[config.mk]
export PLATFORM = ihp-sg13g2
export DESIGN_NAME = dsm_conv_sequencer
export DESIGN_NICKNAME = d
export VERILOG_FILES = /design/src/rtl/dsm_conv_sequencer.sv
export SDC_FILE = /design/constraint.sdc
export NUM_CORES = 1
export LEC_CHECK = 0
export ABC_AREA = 1
export BUFFER_PORTS_ARGS = -buffer_cell sg13g2_buf_4
export CORE_MARGIN = 25
export CORE_UTILIZATION = 45
export CTS_BUF_LIST = sg13g2_buf_16
export CTS_CLUSTER_DIAMETER = 120
export DETAILED_ROUTE_END_ITERATION = 6
export PLACE_DENSITY = 0.75
export SLEW_MARGIN = 40
export SYNTH_ARGS = -nofsm -noshare
export SYNTH_HDL_FRONTEND = slang
export SYNTH_SLANG_ARGS = --single-unit
export TNS_END_PERCENT = 30
[constraint.sdc]
create_clock -name clk -period 3.55 [get_ports clk]
set_input_delay 0.355 -clock clk [delete_from_list [all_inputs] [get_ports clk]]
set_output_delay 0.355 -clock clk [all_outputs]
set_load 0.02 [all_outputs]
[src/rtl/dsm_conv_sequencer.sv]
// dsm_conv_sequencer: incremental-mode delta-sigma conversion controller with result handshake
module dsm_conv_sequencer #(
  parameter int OUTPUT_BITS = 16,
  parameter int CNT_W = 10,
  parameter int CONV_CNT_W = 8
) (
  input  logic                   clk,
  input  logic                   rst_n,
  input  logic                   start,
  input  logic                   cont,
  input  logic                   stop,
  input  logic [CNT_W-1:0]       osr_in,
  input  logic [OUTPUT_BITS-1:0] filt_z,
  output logic                   filt_rst,
  output logic                   filt_type_dec,
  output logic [OUTPUT_BITS-1:0] result_data,
  output logic                   result_valid,
  input  logic                   result_ready,
  output logic                   overrun,
  input  logic                   clr_ovr,
  output logic                   busy,
  output logic [CONV_CNT_W-1:0]  conv_count
);
  typedef enum logic [2:0] {IDLE, CLEAR, INTEG, DUMP, CAPTURE} state_t;
  state_t state, state_n;
  logic [CNT_W-1:0] cnt, cnt_n, osr_q, osr_clamped;
  logic cap;
  assign filt_type_dec = 1'b0;
  assign busy = state != IDLE;
  assign cap = state == CAPTURE;
  assign osr_clamped = (osr_in < CNT_W'(2)) ? CNT_W'(2) : osr_in;
  always_comb begin
    state_n = state;
    cnt_n = '0;
    case (state)
      IDLE:    state_n = (start && !stop) ? CLEAR : IDLE;
      CLEAR:   state_n = INTEG;
      INTEG:   state_n = stop ? IDLE : (cnt == osr_q - CNT_W'(1)) ? DUMP : INTEG;
      DUMP:    state_n = CAPTURE;
      CAPTURE: state_n = (cont && !stop) ? INTEG : IDLE;
      default: state_n = IDLE;
    endcase
    // the CAPTURE cycle already counts as window cycle 0 of the next conversion
    if (state_n == INTEG)
      cnt_n = (state == INTEG) ? cnt + CNT_W'(1) : cap ? CNT_W'(1) : '0;
  end
  always_ff @(posedge clk or negedge rst_n) begin
    if (!rst_n) begin
      state        <= IDLE;
      cnt          <= '0;
      osr_q        <= CNT_W'(2);
      filt_rst     <= 1'b0;
      result_data  <= '0;
      result_valid <= 1'b0;
      overrun      <= 1'b0;
      conv_count   <= '0;
    end else begin
      state    <= state_n;
      cnt      <= cnt_n;
      filt_rst <= (state_n == CLEAR) || (state_n == DUMP);
      if (state == IDLE && state_n == CLEAR) osr_q <= osr_clamped;
      if (cap) begin
        result_data <= filt_z;
        conv_count  <= conv_count + CONV_CNT_W'(1);
      end
      result_valid <= cap | (result_valid & ~result_ready);
      // a fresh overrun outranks a simultaneous clear
      overrun <= (cap & result_valid & ~result_ready) | (overrun & ~clr_ovr);
    end
  end
endmodule

[ihp-sg13g2_excerpts/config.mk]
# Some lines of ihp-sg13g2/config.mk
# The design's config.mk overrides what is set with ?=.
export DONT_USE_CELLS += \
sg13g2_lgcp_1 \
sg13g2_sighold \
sg13g2_slgcp_1 \
sg13g2_dfrbp_2
export CORE_MARGIN ?= 17.5
export PLACE_DENSITY ?= 0.65
export MIN_ROUTING_LAYER    ?= Metal2
export MAX_ROUTING_LAYER    ?= Metal5
[ihp-sg13g2_excerpts/tech.lef]
# Some lines of ihp-sg13g2/lef/sg13g2_tech.lef
LAYER Metal2
  TYPE ROUTING ;
  DIRECTION VERTICAL ;
  PITCH 0.48 ;
  WIDTH 0.20 ;
END Metal2
LAYER Metal3
  TYPE ROUTING ;
  DIRECTION HORIZONTAL ;
  PITCH 0.42 ;
  WIDTH 0.20 ;
END Metal3
LAYER Metal4
  TYPE ROUTING ;
  DIRECTION VERTICAL ;
  PITCH 0.48 ;
  WIDTH 0.20 ;
END Metal4
LAYER Metal5
  TYPE ROUTING ;
  DIRECTION HORIZONTAL ;
  PITCH 0.42 ;
  WIDTH 0.20 ;
END Metal5
# Some lines of ihp-sg13g2/lef/sg13g2_stdcell.lef
SITE CoreSite
  CLASS CORE ;
  SIZE 0.48 BY 3.78 ;
END CoreSite
[ihp-sg13g2_excerpts/setRC.tcl]
# Some lines of ihp-sg13g2/setRC.tcl
# kohm/um and pF/um, for estimates until the routed wires are extracted.
set_layer_rc -layer Metal2 -resistance 2.53519E-03 -capacitance 1.69121E-04
set_layer_rc -layer Metal3 -resistance 1.54329E-03 -capacitance 1.82832E-04
set_layer_rc -layer Metal4 -resistance 6.31424E-04 -capacitance 1.66454E-04
set_layer_rc -layer Metal5 -resistance 6.84051E-04 -capacitance 8.57431E-05
set_wire_rc -signal -resistance 2.07259E-03 -capacitance 1.73072E-04
set_wire_rc -clock -resistance 2.48603E-03 -capacitance 1.44812E-04
[ihp-sg13g2_excerpts/cells.lib]
/* Parts of the Liberty data used for synthesis and timing (excerpt, values as in the source).
   Cells: for some kinds of gate, the type with the most instances after synthesis. It also covers
   part of the worst setup path after synthesis. Delay tables are given for some arcs of that path,
   cut to the rows and columns near its slews and loads. The other tables are samples, cut to their
   first index points. Everything else is left out. */
/* ihp-sg13g2/lib/sg13g2_stdcell_typ_1p20V_25C.lib */
library (sg13g2_stdcell_typ_1p20V_25C) {
  delay_model : table_lookup;
  capacitive_load_unit (1,pf);
  leakage_power_unit : "1pW";
  time_unit : "1ns";
  voltage_unit : "1V";
  input_threshold_pct_fall : 50;
  input_threshold_pct_rise : 50;
  nom_temperature : 25;
  nom_voltage : 1.2;
  output_threshold_pct_fall : 50;
  output_threshold_pct_rise : 50;
  slew_lower_threshold_pct_fall : 20;
  slew_lower_threshold_pct_rise : 20;
  slew_upper_threshold_pct_fall : 80;
  slew_upper_threshold_pct_rise : 80;
  operating_conditions (sg13g2_stdcell_typ_1p20V_25C) {
    process : 1;
    temperature : 25;
    voltage : 1.2;
  }
  lu_table_template (TIMING_DELAY_7x7ds1) {
    variable_1 : input_net_transition;
    variable_2 : total_output_net_capacitance;
  }
  power_lut_template (passive_POWER_7x1ds1) {
    variable_1 : input_transition_time;
  }
  cell (sg13g2_buf_4) {
    area : 14.5152;
    pin (X) {
      direction : "output";
      function : "A";
      timing () {
        related_pin : "A";
        timing_sense : positive_unate;
        timing_type : combinational;
        cell_rise (TIMING_DELAY_7x7ds1) {
          index_1 ("0.0186, 0.0966");
          index_2 ("0.001, 0.0936");
          values ( \
            "0.0708627, 0.146472", \
            "0.112562, 0.189354" \
          );
        }
      }
    }
    pin (A) {
      direction : "input";
      capacitance : 0.00370215;
    }
  }
  cell (sg13g2_dfrbpq_1) {
    area : 48.9888;
    cell_leakage_power : 510.516;
    pin (Q) {
      direction : "output";
      function : "IQ";
    }
    pin (CLK) {
      direction : "input";
      capacitance : 0.00276968;
      internal_power () {
        rise_power (passive_POWER_7x1ds1) {
          index_1 ("0.0186, 0.0966");
          values ( \
            "0.0110468, 0.0106605" \
          );
        }
      }
    }
    pin (D) {
      direction : "input";
      capacitance : 0.00141962;
    }
    pin (RESET_B) {
      direction : "input";
      capacitance : 0.00508666;
    }
    ff (IQ,IQN) {
      clear : "RESET_B'";
      clocked_on : "CLK";
      next_state : "D";
    }
  }
  cell (sg13g2_inv_1) {
    area : 5.4432;
    cell_leakage_power : 63.0032;
    pin (Y) {
      direction : "output";
      function : "!(A)";
      timing () {
        related_pin : "A";
        timing_sense : negative_unate;
        timing_type : combinational;
        cell_rise (TIMING_DELAY_7x7ds1) {
          index_1 ("0.0186, 0.0966");
          index_2 ("0.001, 0.0234");
          values ( \
            "0.0205647, 0.0848969", \
            "0.0398334, 0.127379" \
          );
        }
      }
    }
    pin (A) {
      direction : "input";
      capacitance : 0.00286745;
    }
  }
  cell (sg13g2_mux2_1) {
    area : 18.144;
    cell_leakage_power : 246.339;
    pin (X) {
      direction : "output";
      function : "(!S*A0)+(S*A1)";
    }
    pin (A0) {
      direction : "input";
      capacitance : 0.00278055;
    }
    pin (A1) {
      direction : "input";
      capacitance : 0.00288461;
    }
    pin (S) {
      direction : "input";
      capacitance : 0.00505031;
    }
  }
  cell (sg13g2_nand2_1) {
    area : 7.2576;
    cell_leakage_power : 81.2456;
    pin (Y) {
      direction : "output";
      function : "!(A*B)";
      timing () {
        related_pin : "B";
        timing_sense : negative_unate;
        timing_type : combinational;
        cell_fall (TIMING_DELAY_7x7ds1) {
          index_1 ("0.0186, 0.0966");
          index_2 ("0.001, 0.0234, 0.039");
          values ( \
            "0.0350609, 0.128175, 0.191859", \
            "0.0596944, 0.16506, 0.229528" \
          );
        }
      }
    }
    pin (A) {
      direction : "input";
      capacitance : 0.00288593;
    }
    pin (B) {
      direction : "input";
      capacitance : 0.00297812;
    }
  }
  cell (sg13g2_nand3_1) {
    area : 9.072;
    pin (Y) {
      direction : "output";
      function : "!(A*B*C)";
      timing () {
        related_pin : "B";
        timing_sense : negative_unate;
        timing_type : combinational;
        cell_fall (TIMING_DELAY_7x7ds1) {
          index_1 ("0.0186, 0.0966");
          index_2 ("0.001, 0.0234");
          values ( \
            "0.0533148, 0.188643", \
            "0.0793009, 0.223065" \
          );
        }
      }
      timing () {
        related_pin : "C";
        timing_sense : negative_unate;
        timing_type : combinational;
        cell_fall (TIMING_DELAY_7x7ds1) {
          index_1 ("0.0186, 0.0966, 0.174");
          index_2 ("0.001, 0.0234, 0.039");
          values ( \
            "0.0571511, 0.192513, 0.285443", \
            "0.0828929, 0.223763, 0.317191", \
            "0.099889, 0.250183, 0.344842" \
          );
        }
      }
    }
    pin (A) {
      direction : "input";
      capacitance : 0.00287977;
    }
    pin (B) {
      direction : "input";
      capacitance : 0.00300949;
    }
    pin (C) {
      direction : "input";
      capacitance : 0.00297917;
    }
  }
  cell (sg13g2_nor2_1) {
    area : 7.2576;
    cell_leakage_power : 82.9235;
    pin (Y) {
      direction : "output";
      function : "!(A+B)";
    }
    pin (A) {
      direction : "input";
      capacitance : 0.00304068;
    }
    pin (B) {
      direction : "input";
      capacitance : 0.00291906;
    }
  }
  cell (sg13g2_nor2b_1) {
    area : 9.072;
    pin (Y) {
      direction : "output";
      function : "!(A+!B_N)";
      timing () {
        related_pin : "A";
        timing_sense : negative_unate;
        timing_type : combinational;
        cell_rise (TIMING_DELAY_7x7ds1) {
          index_1 ("0.0186, 0.0966");
          index_2 ("0.001, 0.0234");
          values ( \
            "0.035322, 0.168088", \
            "0.0582541, 0.20336" \
          );
        }
      }
    }
    pin (A) {
      direction : "input";
      capacitance : 0.00292348;
    }
    pin (B_N) {
      direction : "input";
      capacitance : 0.00226593;
    }
  }
}
## Cells and area after synthesis, for the excerpt's cell types

Instances and area:

| cell type | number | total area (µm²) |
|---|---|---|
| dfrbpq_1 | 49 | 2400.5 |
| nand2_1 | 42 | 304.8 |
| inv_1 | 24 | 130.6 |
| nor2_1 | 21 | 152.4 |
| mux2_1 | 19 | 344.7 |
| nand3_1 | 13 | 117.9 |
| nor2b_1 | 13 | 117.9 |
| buf_4 | 1 | 14.5 |
| types not in the excerpt (19) | 60 | 662.3 |
| total | 242 | 4245.7 |

## Worst setup path after synthesis, arc by arc

OpenSTA, ideal clock, no wires.

- Path kind: input to register
- Input arrival: 0.3550 ns

Arcs:

| cell type | timing arc | edges | slew at the input (ns) | fanout | load (pF) | cell delay (ns) | output arrival (ns) |
|---|---|---|---|---|---|---|---|
| inv_1 | A to Y | fall to rise | 0.0000 | 3 | 0.0094 | 0.0379 | 0.3929 |
| nand3_1 | C to Y | rise to fall | 0.0422 | 2 | 0.0057 | 0.0937 | 0.4866 |
| nor2b_1 | A to Y | fall to rise | 0.0840 | 1 | 0.0031 | 0.0680 | 0.5546 |
| nand2_1 | B to Y | rise to fall | 0.0573 | 1 | 0.0031 | 0.0564 | 0.6110 |
| nor2_1 | A to Y | fall to rise | 0.0341 | 1 | 0.0029 | 0.0580 | 0.6691 |
| nand2_1 | A to Y | rise to fall | 0.0454 | 1 | 0.0028 | 0.0462 | 0.7153 |
| nor2_1 | B to Y | fall to rise | 0.0340 | 1 | 0.0029 | 0.0516 | 0.7669 |
| nand2_1 | A to Y | rise to fall | 0.0459 | 1 | 0.0028 | 0.0464 | 0.8133 |
| nor2_1 | B to Y | fall to rise | 0.0341 | 1 | 0.0031 | 0.0527 | 0.8660 |
| nand3_1 | B to Y | rise to fall | 0.0474 | 2 | 0.0057 | 0.0919 | 0.9579 |
| nand3_1 | A to Y | fall to rise | 0.0738 | 1 | 0.0039 | 0.0523 | 1.0101 |
| buf_4 | A to X | rise to rise | 0.0420 | 10 | 0.0300 | 0.1071 | 1.1173 |
| nor2b_1 | A to Y | rise to fall | 0.0474 | 1 | 0.0014 | 0.0309 | 1.1481 |

- Arrival: 1.1481 ns
- Data required time: 3.4323 ns
- Path slack: 2.2842 ns

==> results.tsv <==
metric	value	unit
tritoncts.num_buffers	9	
dr.first_iter.drc_count	121	
ctsRootBufferMaster	sg13g2_buf_16	
seq_cells_post_synth	49	
cts.hold.buffers_added	0	
nNetsFinal	353	
post_route_cells_drive_above_1_share	23.7	%
remaining_drc_errors	0	
global_route_wire_length_before_repair	12500	um
worstPathArrival	1600	ps
finalInstanceArea	5600	um2
floorplan.die.width	147	um
cts_tree	done	
cts.repair.resized	0	
cts.sinks	49	
synth.lib_cells_used.distinct	27	
count_leader_synth	sg13g2_dfrbpq_1	
dr.pass1.iters	4	
postCtsSetupBuffers	0	
total_power	1950	uW
port_buffers	60	
post-route-period-util	44.1	%
total_vias_in_the_final_route	1732	
startpoint_type	register	
period_minus_slack	1570	ps
seq_area_frac_synth	56.5	%
postRouteAntennaNets	0	
finalMaxSlewViolations	0	
yosys_warnings	1	
routabilityCongestion	0.524	
cellPowerDensity	347	nW/um2
place_ws	1950	ps
run_status	finished, final reports clean	
largest_net_degree_at_the_start_of_global_routing	9	
area_growth_from_synthesis_to_final_layout	32.0	%
count_of_cells_along_the_worst_register_to_register_path	12	
fp.dieH	147	um
cts-htree-levels	3	
worstSetupEndpointType	register	
synthDominantAreaCellType	sg13g2_dfrbpq_1	
grt_antenna_before_repair	0	
worstPathMaxFanout	7	
synth_nets	275	
metal3WireLength	3070	um
finClkSkew	4.01	ps
dpl_cell_area	5160	um2
via_count_of_the_first_global_routing_pass	1871	
post_synth_instance_area	4250	um2
floorplan.tapcells	0	
grt_util_all_layers	5.20	%
rows	25	
pins_over_their_fanout_limit	0	
routed_wirelength	7750	um
setup-violations-final	0	
place.detailed.hpwl	6350	um
timing_worst_slew_pin_value	238	ps
detail_route.vias_per_cell	5.33	
boundaryPins	62	
netlist_instances	242	
worstHoldPathType	register to register	
worst_r2r_endpoint	cnt[7]$_DFF_PN0_	
area_of_the_core_region	9120	um2
ir_drop	3520	uV
holdCritStartpoint	conv_count[7]$_DFFE_PN0P_	
max_slew_margin	90.5	%
max_clock_freq	638	MHz
report.final.hold_viol_count	0	
critical_path_start_end_classification	register to register	
worst_skew_pair.late_latency	160	ps
maxCapViolCount	0	
synth_largest_type_area_fraction	56.5	%
worst_r2r_startpoint	osr_q[1]$_DFFE_PN1P_	
power.leakage	0.261	uW
cts.reportedPaths.clkPinSlew	20	ps
postLayoutSetupSlackWorst	1980	ps
synth.top_cells.by_count	sg13g2_dfrbpq_1, sg13g2_nand2_1, sg13g2_inv_1	
start_util	46.6	%
fin_tns_setup	0	ps
synth_top_flop_cell	sg13g2_dfrbpq_1	
worst_ep_required_time	3580	ps
hold-path-endpoint	conv_count[7]$_DFFE_PN0P_	
metal4_wirelength	31	um
n_antenna_cell	0	
ff2ff_setup_slack	1980	ps
wirelength_metal2	4650	um
min_delay_path_depth	1	
gr-total-overflow	0	
setup_repair_after_global_routing_missed_its_margin	no	
synth.avg_cell_area	17.5	um2
avgRoutedWirePerCell	23.8	um
cts-root-to-sink-buffers	2	
die-area	21600	um2
post_synth_main_area_contributors	sg13g2_dfrbpq_1, sg13g2_mux2_1, sg13g2_nand2_1	
-- report_power, final --
group,internal [uW],switching (uW)
registers,944,64.9
logic,216,182
clock network,374,165
-- registers in the layout, summed over array words and instances, names as in the netlist --
register,cells
result_valid,1
conv_count,8
overrun,1
cnt,10
osr_q,10
state,3
result_data,16
-- critical path, cell delays in order (launching register included) --
cell             delay, ps
sg13g2_dfrbpq_1        260
sg13g2_inv_4            50
sg13g2_nor3_2          100
sg13g2_nand3_1         170
sg13g2_nor2_1           90
sg13g2_nand2_1          80
sg13g2_nand2_1          40
sg13g2_nand2_1          60
sg13g2_xnor2_1         100
sg13g2_nand3_1          70
sg13g2_nand3_1         170
sg13g2_buf_1           180
sg13g2_nor2b_1          80
-- worst max path at each step --
stage | from | to | slack (ps) | cells past startpoint
after floorplan | stop | cnt[0]$_DFF_PN0_ | 2280 | 13
after global routing | osr_q[1]$_DFFE_PN1P_ | cnt[8]$_DFF_PN0_ | 1730 | 12
after global placement | stop | cnt[9]$_DFF_PN0_ | 2030 | 14
after detailed placement | stop | cnt[7]$_DFF_PN0_ | 1950 | 14
final | osr_q[1]$_DFFE_PN1P_ | cnt[7]$_DFF_PN0_ | 1980 | 12
after CTS | osr_q[1]$_DFFE_PN1P_ | cnt[7]$_DFF_PN0_ | 1980 | 12
-- routing by layer --
layer	global-route usage [%]	vias up	share of wire (%)
Metal3	7.18	10	40
Metal5	0	-	0
Metal1	-	976	-
Metal4	0	0	0.40
Metal2	14.5	746	60
-- kinds of logic after synthesis --
kind of cell	after synthesis	share of synthesized area [%]
AOI/OAI and AO/OA	12	2.65
xor gates and xnor gates	14	4.79
buffers and inverters	31	4.62
DFF	49	56.5
muxes	19	8.12
other	1	0.171
and+or+nand+nor	116	23.1
-- cell type report --
cell class                      instances  area (um2)
Inverter                               25         142
Tie cell                                1        7.26
Clock buffer                            9         408
Timing Repair Buffer                   73         965
Fill cell                             467        3510
Sequential cell                        49        2400
Clock inverter                          7        38.1
Multi-Input combinational cell        161        1640
-- layout by cell type (no fill, tap or decap) --
| cell type | n |
|---|---|
| sg13g2_nand4_1 | 4 |
| sg13g2_a21oi_1 | 5 |
| sg13g2_nor2_2 | 3 |
| sg13g2_buf_1 | 13 |
| sg13g2_buf_16 | 9 |
| sg13g2_and3_1 | 1 |
| sg13g2_nand2_1 | 42 |
| sg13g2_nor3_2 | 1 |
| sg13g2_xor2_1 | 4 |
| sg13g2_nor2b_2 | 1 |
| sg13g2_tielo | 1 |
| sg13g2_nand2_2 | 2 |
| sg13g2_xnor2_1 | 10 |
| sg13g2_buf_4 | 60 |
| sg13g2_o21ai_1 | 6 |
| sg13g2_nor3_1 | 9 |
| sg13g2_inv_4 | 1 |
| sg13g2_nor2b_1 | 13 |
| sg13g2_a21o_1 | 1 |
| sg13g2_mux2_1 | 19 |
| sg13g2_nand2b_1 | 2 |
| sg13g2_nor4_1 | 1 |
| sg13g2_nor2_1 | 21 |
| sg13g2_nand3_1 | 13 |
| sg13g2_inv_1 | 31 |
| sg13g2_dfrbpq_1 | 49 |
| sg13g2_nand3b_1 | 3 |
-- metrics by stage --
stage / hold slack, ps / utilization [%] / instances
2_1_floorplan: 278 / - / 242
3_3_place_gp: 273 / 56.6 / 309
3_5_place_dp: 274 / 56.6 / 309
4_1_cts: 280 / 61.5 / 325
5_1_grt: 289 / 61.5 / 325
6_report: 275 / 61.5 / 325
Power figures use the tool's default switching activity.
